**src/rtl/tl_source_allocator_if.sv**
```systemverilog
// Handshake and status bundle for the TileLink source-ID allocator.
// The slave modport is the allocator; the master modport is the adapter datapath driving it.
interface tl_source_allocator_if #(
  parameter int HostSourceWidth   = 4,
  parameter int DeviceSourceWidth = 2
);
  localparam int unsigned NumIds = 1 << DeviceSourceWidth;

  logic                         alloc_valid_i;
  logic                         alloc_ready_o;
  logic [HostSourceWidth-1:0]   alloc_host_source_i;
  logic [DeviceSourceWidth-1:0] alloc_id_o;
  logic                         free_valid_i;
  logic [DeviceSourceWidth-1:0] free_id_i;
  logic [DeviceSourceWidth-1:0] lookup_id_i;
  logic [HostSourceWidth-1:0]   lookup_source_o;
  logic                         drain_i;
  logic [NumIds-1:0]            busy_o;
  logic [DeviceSourceWidth:0]   count_o;
  logic                         full_o;
  logic                         idle_o;
  logic                         error_o;

  modport slave (
    input  alloc_valid_i, alloc_host_source_i, free_valid_i, free_id_i,
           lookup_id_i, drain_i,
    output alloc_ready_o, alloc_id_o, lookup_source_o, busy_o, count_o,
           full_o, idle_o, error_o
  );

  modport master (
    output alloc_valid_i, alloc_host_source_i, free_valid_i, free_id_i,
           lookup_id_i, drain_i,
    input  alloc_ready_o, alloc_id_o, lookup_source_o, busy_o, count_o,
           full_o, idle_o, error_o
  );
endinterface

```
**src/rtl/tl_source_allocator.sv**
```systemverilog
// Dynamic device source-ID allocator: grants the lowest free ID per request burst,
// remembers the host source against it, and releases it on the terminating D beat.
module tl_source_allocator #(
  parameter int HostSourceWidth   = 4,
  parameter int DeviceSourceWidth = 2
) (
  input  logic                  clk_i,
  input  logic                  rst_i,
  tl_source_allocator_if.slave  bus
);
  localparam int unsigned NumIds = 1 << DeviceSourceWidth;
  localparam int          CntW   = DeviceSourceWidth + 1;

  logic [NumIds-1:0]            r_busy;
  logic [HostSourceWidth-1:0]   r_table [NumIds];
  logic [CntW-1:0]              r_count;
  logic                         r_err;

  logic [DeviceSourceWidth-1:0] w_alloc_id;
  logic                         w_found;
  logic                         w_full;
  logic                         w_ready;
  logic                         w_alloc_fire;
  logic                         w_free_legal;
  logic                         w_free_illegal;

  // Lowest clear bit of the registered busy vector; a same-cycle free is not seen here,
  // which is what keeps the granted ID distinct from free_id_i.
  always_comb begin
    w_alloc_id = '0;
    w_found    = 1'b0;
    for (int unsigned i = 0; i < NumIds; i++) begin
      if (!r_busy[i] && !w_found) begin
        w_found    = 1'b1;
        w_alloc_id = DeviceSourceWidth'(i);
      end
    end
  end

  assign w_full         = (r_count == CntW'(NumIds));
  assign w_ready        = !w_full && !bus.drain_i;
  assign w_alloc_fire   = bus.alloc_valid_i && w_ready;
  assign w_free_legal   = bus.free_valid_i && r_busy[bus.free_id_i];
  assign w_free_illegal = bus.free_valid_i && !r_busy[bus.free_id_i];

  always_ff @(posedge clk_i or posedge rst_i) begin
    if (rst_i) begin
      r_busy  <= '0;
      r_count <= '0;
      r_err   <= 1'b0;
      for (int unsigned i = 0; i < NumIds; i++) begin
        r_table[i] <= '0;
      end
    end else begin
      if (w_alloc_fire) begin
        r_busy[w_alloc_id]  <= 1'b1;
        r_table[w_alloc_id] <= bus.alloc_host_source_i;
      end
      if (w_free_legal) begin
        r_busy[bus.free_id_i] <= 1'b0;
      end
      if (w_free_illegal) begin
        r_err <= 1'b1;
      end
      r_count <= r_count + CntW'(w_alloc_fire) - CntW'(w_free_legal);
    end
  end

  assign bus.alloc_ready_o   = w_ready;
  assign bus.alloc_id_o      = w_alloc_id;
  assign bus.lookup_source_o = r_table[bus.lookup_id_i];
  assign bus.busy_o          = r_busy;
  assign bus.count_o         = r_count;
  assign bus.full_o          = w_full;
  assign bus.idle_o          = (r_count == '0);
  assign bus.error_o         = r_err;
endmodule

```
**src/flat_wrapper.sv**
```systemverilog
// flat-port wrapper written by rule: the top's interface ports become plain ports
module tl_source_allocator_flat 
#(
  parameter int HostSourceWidth   = 4,
  parameter int DeviceSourceWidth = 2
)
  (clk_i, rst_i, bus_alloc_valid_i, bus_alloc_host_source_i, bus_free_valid_i, bus_free_id_i, bus_lookup_id_i, bus_drain_i, bus_alloc_ready_o, bus_alloc_id_o, bus_lookup_source_o, bus_busy_o, bus_count_o, bus_full_o, bus_idle_o, bus_error_o);
  tl_source_allocator_if #(.HostSourceWidth(HostSourceWidth), .DeviceSourceWidth(DeviceSourceWidth)) bus_i ();
  input  logic clk_i;
  input  logic rst_i;
  input wire logic [$bits(bus_i.alloc_valid_i)-1:0] bus_alloc_valid_i;
  input wire logic [$bits(bus_i.alloc_host_source_i)-1:0] bus_alloc_host_source_i;
  input wire logic [$bits(bus_i.free_valid_i)-1:0] bus_free_valid_i;
  input wire logic [$bits(bus_i.free_id_i)-1:0] bus_free_id_i;
  input wire logic [$bits(bus_i.lookup_id_i)-1:0] bus_lookup_id_i;
  input wire logic [$bits(bus_i.drain_i)-1:0] bus_drain_i;
  output wire logic [$bits(bus_i.alloc_ready_o)-1:0] bus_alloc_ready_o;
  output wire logic [$bits(bus_i.alloc_id_o)-1:0] bus_alloc_id_o;
  output wire logic [$bits(bus_i.lookup_source_o)-1:0] bus_lookup_source_o;
  output wire logic [$bits(bus_i.busy_o)-1:0] bus_busy_o;
  output wire logic [$bits(bus_i.count_o)-1:0] bus_count_o;
  output wire logic [$bits(bus_i.full_o)-1:0] bus_full_o;
  output wire logic [$bits(bus_i.idle_o)-1:0] bus_idle_o;
  output wire logic [$bits(bus_i.error_o)-1:0] bus_error_o;
  assign bus_i.alloc_valid_i = bus_alloc_valid_i;
  assign bus_i.alloc_host_source_i = bus_alloc_host_source_i;
  assign bus_i.free_valid_i = bus_free_valid_i;
  assign bus_i.free_id_i = bus_free_id_i;
  assign bus_i.lookup_id_i = bus_lookup_id_i;
  assign bus_i.drain_i = bus_drain_i;
  assign bus_alloc_ready_o = bus_i.alloc_ready_o;
  assign bus_alloc_id_o = bus_i.alloc_id_o;
  assign bus_lookup_source_o = bus_i.lookup_source_o;
  assign bus_busy_o = bus_i.busy_o;
  assign bus_count_o = bus_i.count_o;
  assign bus_full_o = bus_i.full_o;
  assign bus_idle_o = bus_i.idle_o;
  assign bus_error_o = bus_i.error_o;
  tl_source_allocator #(.HostSourceWidth(HostSourceWidth), .DeviceSourceWidth(DeviceSourceWidth)) u_core (.clk_i(clk_i), .rst_i(rst_i), .bus(bus_i));
endmodule
```
**config.mk**
```make
export PLATFORM = ihp-sg13g2
export DESIGN_NAME = tl_source_allocator_flat
export DESIGN_NICKNAME = d
export VERILOG_FILES = /design/src/rtl/tl_source_allocator_if.sv /design/src/rtl/tl_source_allocator.sv /design/src/flat_wrapper.sv
export SDC_FILE = /design/constraint.sdc
export NUM_CORES = 1
export LEC_CHECK = 0
export BUFFER_PORTS_ARGS = -buffer_cell sg13g2_buf_1
export CAP_MARGIN = 30
export CORE_MARGIN = 18
export CORE_UTILIZATION = 55
export CTS_CLUSTER_SIZE = 4
export DETAILED_ROUTE_END_ITERATION = 6
export HOLD_SLACK_MARGIN = 0.12
export PLACE_DENSITY = 0.93
export SETUP_SLACK_MARGIN = 0.15
export SYNTH_ARGS = -nofsm -noshare
export SYNTH_HDL_FRONTEND = slang
export SYNTH_SLANG_ARGS = --single-unit
```
**constraint.sdc**
```tcl
create_clock -name clk_i -period 2.7 [get_ports clk_i]
set_input_delay 0.27 -clock clk_i [delete_from_list [all_inputs] [get_ports clk_i]]
set_output_delay 0.27 -clock clk_i [all_outputs]
set_load 0.1 [all_outputs]
```
==> Word level (Yosys, flattened, before mapping) <==
Index checks and enable logic that the tools add are counted.
{ "totals": {"reg_bits": 24, "input_bits": 13, "output_inout_bits": 17} }
{ "op_classes": {"bitwise": 5, "reduce_logical": 19, "n_lt_le_gt_ge": 7, "muxes": 20, "eq_ne": 1, "addsub": 2} }
{ "ops": {"columns": ["operator", "count"], "rows": [
  ["4-bit 2-to-1 mux", 5],
  ["16-bit bitwise mux", 1],
  ["1-bit logical AND", 10],
  ["4-bit binary-select mux with 2-bit select", 1],
  ["4-bit demux with 2-bit select", 1],
  ["1-bit logical NOT", 8],
  ["1-bit 2-to-1 mux", 7],
  ["3-bit greater-or-equal comparator, second input constant", 2],
  ["2-bit by 3-bit < comparator with 1-bit output, second input constant", 2],
  ["2-bit inverter with 3-bit output", 2],
  ["4-bit AND", 1],
  ["1-bit demux with 2-bit select", 2],
  ["2-bit by 1-bit greater-or-equal comparator with 1-bit output, second input constant", 2],
  ["2-bit 2-to-1 mux", 2],
  ["4-bit inverter", 1],
  ["4-bit OR", 1],
  ["3-bit by 1-bit adder with 3-bit output", 1],
  ["3-bit == test, second input constant", 1],
  ["3-bit logical NOT", 1],
  ["3-bit by 1-bit < comparator with 1-bit output, second input constant", 1],
  ["3-bit by 1-bit subtractor with 3-bit output", 1],
  ["1-bit binary-select mux with 2-bit select", 1]
]} }

==> Longest topological paths before layout <==
Gate-level depths: netlist (run 1).
{ "logic_depth": {"word_depth": 17, "ltp_mapped": 5, "depth_no_buf": 5} }

==> Worst setup path before layout (run 1) <==
No wires, ideal clock.
{ "synth_path": {"path_type": "register to output", "start": "register u_core.r_count[0] (netlist: u_core.bus.count_o[0])", "end": "output port bus_alloc_ready_o", "required_ps": 2430, "setup_slack_ps": 901, "arrival_ps": 1529, "path_stages_with_launch": 5, "path_buffers": 1, "path_cell_list": "dfrbpq_1 > nor2_2 > and2_1 > buf_4 > nor2_1"} }
{ "synth_between": {"elab_chain_len": 3} }
{ "synth_lines": {"columns": ["element", "line_no", "source"], "rows": [
  ["start, declared", "tl_source_allocator.sv:16", "logic [CntW-1:0] r_count;"],
  ["start signal, assigned", "tl_source_allocator.sv:65", "r_count <= r_count + CntW'(w_alloc_fire) - CntW'(w_free_legal);"],
  ["3-bit == test", "tl_source_allocator.sv:40", "assign w_full = (r_count == CntW'(NumIds));"],
  ["named net bus_full_o", "flat_wrapper.sv:22", "output wire logic [$bits(bus_i.full_o)-1:0] bus_full_o;"],
  ["1-bit logical NOT", "tl_source_allocator.sv:41", "assign w_ready = !w_full && !bus.drain_i;"],
  ["1-bit logical AND", "tl_source_allocator.sv:41", null],
  ["end, declared", "flat_wrapper.sv:17", "output wire logic [$bits(bus_i.alloc_ready_o)-1:0] bus_alloc_ready_o;"]
]} }
The timed path passes the listed nets, and every way through them passes these cells.

==> Final worst setup path (run 1) <==
{ "layout_path": {"start": "register u_core.r_count[0] (netlist: u_core.bus.count_o[0])", "end": "output port bus_alloc_ready_o"} }
{ "layout_between": {"elab_chain_len": 3} }
{ "layout_lines": {"columns": ["element", "line_no"], "rows": [
  ["3-bit == test", "tl_source_allocator.sv:40"],
  ["1-bit logical NOT", "tl_source_allocator.sv:41"],
  ["1-bit logical AND", "tl_source_allocator.sv:41"]
]} }
Every way passes these cells.

==> results.sh, run 1 <==
export IMPL_start_util_pct=57.2
export IMPL_power_density_mw_per_mm2=651
export IMPL_finalHoldViolCount=0
export IMPL_cap_violations=0
export IMPL_finalSetupViolCount=0
export IMPL_root_buffer="buf_2"
export IMPL_drt_iter0_markers=60
export IMPL_clock_latency_ns=0.20
export IMPL_status="completed"
export IMPL_worst_slew_pin_slew_ns=0.433
export IMPL_cp_slowest_cell="buf_1"
export IMPL_synthesis_nets=107
export IMPL_crit_chain="nor2_2, and2_1, nor2_1, buf_1"
export IMPL_critical_path_class="reg -> out"
export IMPL_tns_ns=0
export IMPL_yosys_register_bits=24
export IMPL_synth_simple_gate_area_share_pct=12.0
export IMPL_cts_made_buffers=5
export IMPL_grt_max_degree=9
export IMPL_io_buffers=29
export IMPL_drtPass1Iterations=4
export IMPL_critPathRequiredTime_ns=2.43
export IMPL_yosys_cell_types_count=25
export IMPL_cp_buffers_inverters=1
export IMPL_hp_class="in -> reg"
export IMPL_gp_congestion=0.518
export IMPL_synth_xor_area_share_pct=2.71
export IMPL_num_rows=16
export IMPL_taps=0
export IMPL_reg2reg_slack_ns=1.47
export IMPL_cp_arrival_ns=1.12
export IMPL_holdWs_ns=0.290
export IMPL_syn_to_final_growth_pct=11.5
export IMPL_drive_above_1_share_pct=7.81
export IMPL_cts_path_max_buffers=2
export IMPL_finClkSkew_ns=0.0103
export IMPL_ys_seq_area_share_pct=54.9
export IMPL_coreArea_sq_mm=0.00374
export IMPL_wl_per_cell_um=28.4
export IMPL_fin_util_pct=63.8
export IMPL_wl_um=3640
export IMPL_vdd_drop_max_mv=5.27
export IMPL_reg2reg_from="u_core.bus.count_o[0]"
export IMPL_syn_area_sq_mm=0.00214
export IMPL_crit_start="u_core.bus.count_o[0]"
export IMPL_vias_per_cell=6.41
export IMPL_min_from="bus_free_valid_i"
export IMPL_drc_errors=0
export IMPL_dp_hpwl_um=2950
export IMPL_clock_fmax_mhz=719
export IMPL_slowest_delay_ns=0.35
export IMPL_cts_clk_slew_worst_paths_ns=0.07
export IMPL_cts_setup_buffers=0
export IMPL_track_usage_pct=5.72
export IMPL_postSynthCellCount=94
export IMPL_final_nets=143
export IMPL_finalMaxSlewViolations=0
export IMPL_worstSetupStartpointType="flip-flop"
export IMPL_num_antenna_cells=0
export IMPL_critical_path_top_delay_family="buffers and inverters"
export IMPL_cts_resized=0
export IMPL_grt_antenna_before_repair=0
export IMPL_critPathCaptureType="output pin"
export IMPL_fin_crit_sh_pct=51.5
export IMPL_syn_mean_instance_area_sq_um=22.8
export IMPL_vias=821
export IMPL_cts_sinks=24
export IMPL_fillers=190
export IMPL_io_pins=30
export IMPL_grt_overflow=0
export IMPL_grt_pass1_wl_um=5800
export IMPL_holdBufCountCts=0
export IMPL_grt_pass1_vias=910
export IMPL_yosys_warnings=1
export IMPL_synth_comb_area_leader="multiplexers"
export IMPL_slew_headroom_pct=82.7
export IMPL_htreeDepth=2
export IMPL_die_height_um=98.4
export IMPL_chipWidth_um=98.4
export IMPL_worst_path_max_fanout=7
export IMPL_final_antenna_net_count=0
export IMPL_synthMuxAreaShare_pct=22.4
export IMPL_cts_tree="done"
export IMPL_rsz0062_at_grt="no"
export IMPL_ys_flop_type="dfrbpq_1"
export IMPL_finalCriticalPeriod_ns=1.39
export IMPL_power_leakage_uw=0.0972
export IMPL_fanout_violations=0
export IMPL_dieArea_sq_mm=0.00969
export IMPL_synth_compound_area_share_pct=5.84
==> tightest hold or removal path, delay by kind of cell <==
family,cells,cell delay (ns)
compound gates,1,0.05
simple gates,1,0.05
buf+inv,1,0.08
==> cell families (layout without fill, tap and decap cells) <==
| group | Yosys count | after routing |
|---|---|---|
| AOI/OAI and AO/OA | 12 | 12 |
| xor gates and xnor gates | 4 | 4 |
| buffers and inverters | 6 | 40 |
| DFF | 24 | 24 |
| muxes | 22 | 22 |
| and+or+nand+nor | 26 | 26 |
==> through the flow <==
| stage | setup slack, ns | cells | power (uW) | area [sq um] |
|---|---|---|---|---|
| global route | 1.22 | 128 | 1620 | 2390 |
| floorplan | 0.901 | 94 | 1350 | 2140 |
| finish | 1.31 | 128 | 1560 | 2390 |
| global placement | 1.44 | 123 | 1440 | 2340 |
| CTS | 1.30 | 128 | 1560 | 2390 |
| detailed placement | 1.41 | 123 | 1460 | 2340 |
==> power by group <==
part | internal (uW) | switching [uW] | total (uW)
clock | 37.2 | 71.0 | 108
sequential | 703 | 87.8 | 791
combinational | 174 | 482 | 656
==> metal layers <==
layer,vias up,wire (um),part of all wire [%],track usage [%]
Metal1,428,-,-,-
Metal2,376,1900,52,14.6
Metal3,17,1670,46,8.93
Metal4,0,76,2.1,0.104
Metal5,-,0,0,0
==> layout make-up <==
class                      count  area (sq um)  area share, %
timing repair buffer          32           232           9.72
sequential                    24          1180           49.2
inverter                       3          16.3          0.683
multi-input combinational     64           920           38.5
clock buffer                   5          45.4           1.90
==> sequential cells by signal, summed over array words and instances (netlist names) <==
register,count
u_core.bus.busy_o,4
u_core.bus.count_o,3
u_core.r_table,16
u_core.bus.error_o,1
==> placed cells by master, fill, tap and decap left out <==
master	synthesis	layout
buf_1	1	32
dfrbpq_1	24	24
mux2_1	18	18
nand2_1	6	6
buf_2	1	5
and2_1	4	4
o21ai_1	4	4
nor2_1	4	4
mux4_1	4	4
inv_1	3	3
a21oi_1	3	3
xnor2_1	3	3
nand2b_1	2	2
nor4_2	2	2
nor2b_1	2	2
a22oi_1	2	2
nor3_1	2	2
a21o_1	2	2
nor2_2	1	1
nand2b_2	1	1
and3_1	1	1
a21oi_2	1	1
nand3b_1	1	1
xor2_1	1	1
==> worst paths after layout <==
path,depth (start not counted),to
setup / recovery,4,bus_alloc_ready_o
hold / removal,3,u_core.bus.error_o
setup reg to reg,4,u_core.r_table[3]
hold reg to reg,1,u_core.bus.error_o
max in group asynchronous,4,u_core.bus.error_o
min in group asynchronous,2,u_core.r_table[13]
==> synth_stat cells, types with 2 or more instances <==
cell      instances  area (sq um)
mux4_1            4           152
a22oi_1           2          21.7
dfrbpq_1         24          1180
inv_1             3          16.3
o21ai_1           4          36.3
xnor2_1           3          43.5
nand2b_1          2          18.1
nor4_2            2          43.5
nor3_1            2          18.1
nand2_1           6          43.5
a21o_1            2          25.4
nor2_1            4          29.0
a21oi_1           3          27.2
mux2_1           18           327
nor2b_1           2          18.1
and2_1            4          36.3
Power figures use the tool's default switching activity.
==> run 2, diff against run 1 <==
CORE_UTILIZATION = 48   (was 55)
PLACE_DENSITY = 0.86   (was 0.93)
clock period = 1.2 ns   (was 2.7 ns; I/O delays follow)
==> results.sh, run 2 (synthesis results as in run 1) <==
export IMPL_status="completed"
export IMPL_cp_buffers_inverters=2
export IMPL_post_place_ws_ns=0.0637
export IMPL_final_nets=157
export IMPL_dp_hpwl_um=3020
export IMPL_grt_max_degree=8
export IMPL_io_pins=30
export IMPL_cap_violations=0
export IMPL_fin_crit_sh_pct=81.2
export IMPL_syn_to_final_growth_pct=22.0
export IMPL_drc_errors=0
export IMPL_cts_clk_slew_worst_paths_ns=0.08
export IMPL_holdBufCountCts=0
export IMPL_taps=0
export IMPL_finalCriticalPeriod_ns=0.974
export IMPL_fanout_violations=0
export IMPL_cts_tree="done"
export IMPL_rsz0062_at_grt="no"
export IMPL_finClkSkew_ns=0.0102
export IMPL_grt_pass1_wl_um=6220
export IMPL_finalMaxSlewViolations=0
export IMPL_final_cell_mix="buf_1, mux2_1, dfrbpq_1"
export IMPL_wl_um=3960
export IMPL_power_density_mw_per_mm2=1420
export IMPL_clock_fmax_mhz=1030
export IMPL_holdPathStages=2
export IMPL_r2r_cells=5
export IMPL_power_leakage_uw=0.118
export IMPL_critical_path_top_delay_family="buffers and inverters"
export IMPL_vias=881
export IMPL_track_usage_pct=5.44
export IMPL_final_common_cell="buf_1"
export IMPL_finalHoldViolCount=0
export IMPL_grt_overflow=0
export IMPL_dieArea_sq_mm=0.0106
export IMPL_start_util_pct=50.3
export IMPL_largest_register_ffs=16
export IMPL_hp_class="in -> reg"
export IMPL_drt_iter0_markers=61
export IMPL_wl_per_cell_um=27.3
export IMPL_fin_util_pct=61.4
export IMPL_clock_latency_ns=0.20
export IMPL_dp_cells=128
export IMPL_critPathRequiredTime_ns=1.08
export IMPL_drive_above_1_share_pct=22.8
export IMPL_crit_chain="buf_1, nor3_2, buf_2"
export IMPL_cts_sinks=24
export IMPL_cp_num_cells=3
export IMPL_fin_ws_ns=0.226
export IMPL_slowest_delay_ns=0.22
export IMPL_cts_path_max_buffers=2
export IMPL_vdd_drop_max_mv=11.7
export IMPL_worst_path_max_fanout=4
export IMPL_worst_slew_pin_slew_ns=0.424
export IMPL_gp_congestion=0.498
export IMPL_num_antenna_cells=0
export IMPL_final_antenna_net_count=0
export IMPL_io_buffers=29
export IMPL_grt_antenna_before_repair=0
export IMPL_cts_made_buffers=5
export IMPL_finalSetupViolCount=0
export IMPL_slew_headroom_pct=83.1
export IMPL_grt_pass1_vias=942
export IMPL_critPathCaptureType="output pin"
export IMPL_num_rows=17
export IMPL_die_height_um=103
export IMPL_worstSetupStartpointType="flip-flop"
export IMPL_cp_slowest_cell="dfrbpq_2"
export IMPL_drtPass1Iterations=4
export IMPL_totalPowerFinal_uw=3710
export IMPL_vias_per_cell=6.08
export IMPL_tns_ns=0
export IMPL_htreeDepth=2
export IMPL_critical_path_class="reg -> out"
export IMPL_coreArea_sq_mm=0.00426
export IMPL_final_cells=145
export IMPL_cp_arrival_ns=0.85
export IMPL_chipWidth_um=103
export IMPL_root_buffer="buf_2"
export IMPL_largest_register="u_core.r_table"
## run 2: metrics by stage
| stage | hold slack (ns) | area (sq um) |
|---|---|---|
| 2_1_floorplan | 0.228 | 2190 |
| 3_3_place_gp | 0.272 | 2430 |
| 3_5_place_dp | 0.295 | 2430 |
| 4_1_cts | 0.135 | 2530 |
| 5_1_grt | 0.126 | 2610 |
| 6_report | 0.147 | 2610 |
## run 2: repair_timing
item | CTS | global route
setup buffers | 1 | 8
endpoints found under the setup margin | 7 | 19
gates resized for setup | 2 | 4
pin swaps | 1 | 3
## run 2: final timing paths
path | from | endpoint | slack [ns]
setup / recovery | u_core.bus.count_o[0] | bus_idle_o | 0.23
hold / removal | bus_alloc_host_source_i[1] | u_core.r_table[1] | 0.15
setup reg to reg | u_core.bus.busy_o[1] | u_core.bus.count_o[2] | 0.23
hold reg to reg | u_core.bus.error_o | u_core.bus.error_o | 0.31
max in group asynchronous | rst_i | u_core.bus.error_o | 0.70
min in group asynchronous | rst_i | u_core.r_table[9] | 0.21
## run 2: metal layers
| metal | global-route usage (%) | routed length, um | share of wire [%] | vias up |
|---|---|---|---|---|
| Metal3 | 8.46 | 1780 | 45 | 16 |
| Metal4 | 0 | 94 | 2.4 | 0 |
| Metal5 | 0 | 0 | 0 | - |
| Metal2 | 14.1 | 2090 | 53 | 405 |
| Metal1 | - | - | - | 460 |
## run 2: layout make-up
type / instances / area [sq um]
multi-input cells: 64 / 943
clock buffers: 8 / 67.1
flip-flops and latches: 24 / 1190
repair buffers: 46 / 399
fillers: 225 / 1640
inverters: 3 / 16.3
## run 2: power breakdown
part           switching (uW)  internal, uW
Combinational            1130           500
Clock                     172           111
Sequential                190          1600
Total                    1500          2210
==> run 3, diff against run 2 <==
CORE_UTILIZATION = 53   (was 48)
PLACE_DENSITY = 0.9   (was 0.86)
clock period = 1 ns   (was 1.2 ns; I/O delays follow)
==> results.sh, run 3 (synthesis results as in run 1) <==
export IMPL_dp_hpwl_um=3270
export IMPL_cp_buffers_inverters=2
export IMPL_dp_cells=136
export IMPL_grt_antenna_before_repair=0
export IMPL_finalHoldViolCount=0
export IMPL_finalSetupViolCount=4
export IMPL_gp_congestion=0.529
export IMPL_final_antenna_net_count=0
export IMPL_cts_path_max_buffers=2
export IMPL_cp_slowest_cell="dfrbpq_2"
export IMPL_grt_pass1_vias=1035
export IMPL_wl_per_cell_um=28.4
export IMPL_cts_tree="done"
export IMPL_start_util_pct=56.3
export IMPL_final_cell_mix="buf_1, mux2_1, buf_2"
export IMPL_slew_headroom_pct=91.3
export IMPL_drc_errors=0
export IMPL_fin_ws_ns=-0.00607
export IMPL_hp_class="in -> reg"
export IMPL_cts_sinks=24
export IMPL_cap_violations=0
export IMPL_ff_latch_area_sq_mm=0.00120
export IMPL_fin_crit_sh_pct=101
export IMPL_grt_pass1_wl_um=6960
export IMPL_chipWidth_um=99.6
export IMPL_num_antenna_cells=0
export IMPL_drtPass1Iterations=4
export IMPL_grt_overflow=0
export IMPL_num_rows=16
export IMPL_dieArea_sq_mm=0.00992
export IMPL_critical_path_class="reg -> out"
export IMPL_cts_clk_slew_worst_paths_ns=0.07
export IMPL_final_nets=181
export IMPL_io_buffers=29
export IMPL_coreArea_sq_mm=0.00380
export IMPL_clock_latency_ns=0.20
export IMPL_power_density_mw_per_mm2=1670
export IMPL_rsz0062_at_grt="yes"
export IMPL_critical_path_top_delay_family="simple AND/OR/NAND/NOR gates"
export IMPL_critPathRequiredTime_ns=0.90
export IMPL_finClkSkew_ns=0.00918
export IMPL_syn_to_final_growth_pct=45.3
export IMPL_final_common_cell="buf_1"
export IMPL_vias_per_cell=5.92
export IMPL_critPathCaptureType="output pin"
export IMPL_holdWs_ns=0.139
export IMPL_final_cells=169
export IMPL_worstSetupStartpointType="flip-flop"
export IMPL_io_pins=30
export IMPL_status="finished with violations"
export IMPL_wl_um=4810
export IMPL_vias=1001
export IMPL_fin_util_pct=81.9
export IMPL_fillers=133
export IMPL_vdd_drop_max_mv=12.6
export IMPL_finalCriticalPeriod_ns=1.01
export IMPL_largest_register="u_core.r_table"
export IMPL_cts_made_buffers=5
export IMPL_track_usage_pct=6.74
export IMPL_clock_fmax_mhz=994
export IMPL_cp_arrival_ns=0.91
export IMPL_drt_iter0_markers=118
export IMPL_power_leakage_uw=0.0751
export IMPL_finalMaxSlewViolations=0
export IMPL_die_height_um=99.6
export IMPL_fanout_violations=0
export IMPL_grt_max_degree=9
export IMPL_taps=0
export IMPL_worst_slew_pin_slew_ns=0.219
export IMPL_drive_above_1_share_pct=34.9
export IMPL_slowest_delay_ns=0.21
export IMPL_root_buffer="buf_2"
export IMPL_htreeDepth=2
export IMPL_largest_register_ffs=16
export IMPL_crit_chain="nor2_2, and2_2, buf_8, nor2_2, buf_8"
export IMPL_violations="negative setup slack"
export IMPL_worst_path_max_fanout=3
export IMPL_multiInputGateArea_sq_um=960
## run 3: cell types whose count changed in the layout (fill, tap and decap cells not counted), moves of 3 or more
| cell | change |
|---|---|
| buf_1 | +3 |
| buf_2 | +4 |
| buf_8 | +11 |
| dfrbpq_1 | -5 |
| dfrbpq_2 | +5 |
| dlygate4sd3_1 | +4 |
## run 3: report_power, final
part / switching (uW) / internal (uW)
Sequential: 223 / 1940
Combinational: 1550 / 1150
Clock: 198 / 133
## run 3: cell type report
cell class / instances / share of cell area [%]
clock buffer: 8 / 2.16
inverter: 3 / 0.524
multi-input combinational: 64 / 30.8
sequential: 24 / 38.5
timing repair buffer: 70 / 28.0
## run 3: worst paths after layout
kind | startpoint | to | slack [ns] | depth (start not counted)
max | u_core.bus.count_o[0] | bus_alloc_ready_o | -0.006 | 5
max reg2reg | u_core.bus.count_o[0] | u_core.r_table[7] | 0 | 6
min | bus_alloc_host_source_i[2] | u_core.r_table[6] | 0.14 | 2
min reg2reg | u_core.bus.error_o | u_core.bus.error_o | 0.30 | 1
max in group asynchronous | rst_i | u_core.r_table[7] | 0.48 | 3
min in group asynchronous | rst_i | u_core.r_table[1] | 0.24 | 2
## run 3: through the flow
step	area [sq um]	TNS, ns	setup slack (ns)	total power, uW
global placement	2560	0	0.0628	4150
detailed placement	2560	0	0.0242	4220
finish	3110	-0.0147	-0.00607	5190
CTS	2890	0	0.0252	4880
floorplan	2190	-2.56	-0.239	3730
global route	3110	-0.335	-0.0652	5370
## run 3: what timing repair did
item                                   in CTS  in global routing
endpoints found under the hold margin       4                  2
hold buffers                                2                  2
gates resized for setup                    25                 18
pin swaps                                  10                  8
setup buffers                              12                  9
setup endpoints to repair                  31                 35
## run 3: metal layers
layer	routed length, um	vias up	global-route usage (%)
Metal1	-	505	-
Metal2	2700	466	18.6
Metal3	1910	30	9.50
Metal4	194	0	0
Metal5	0	-	0
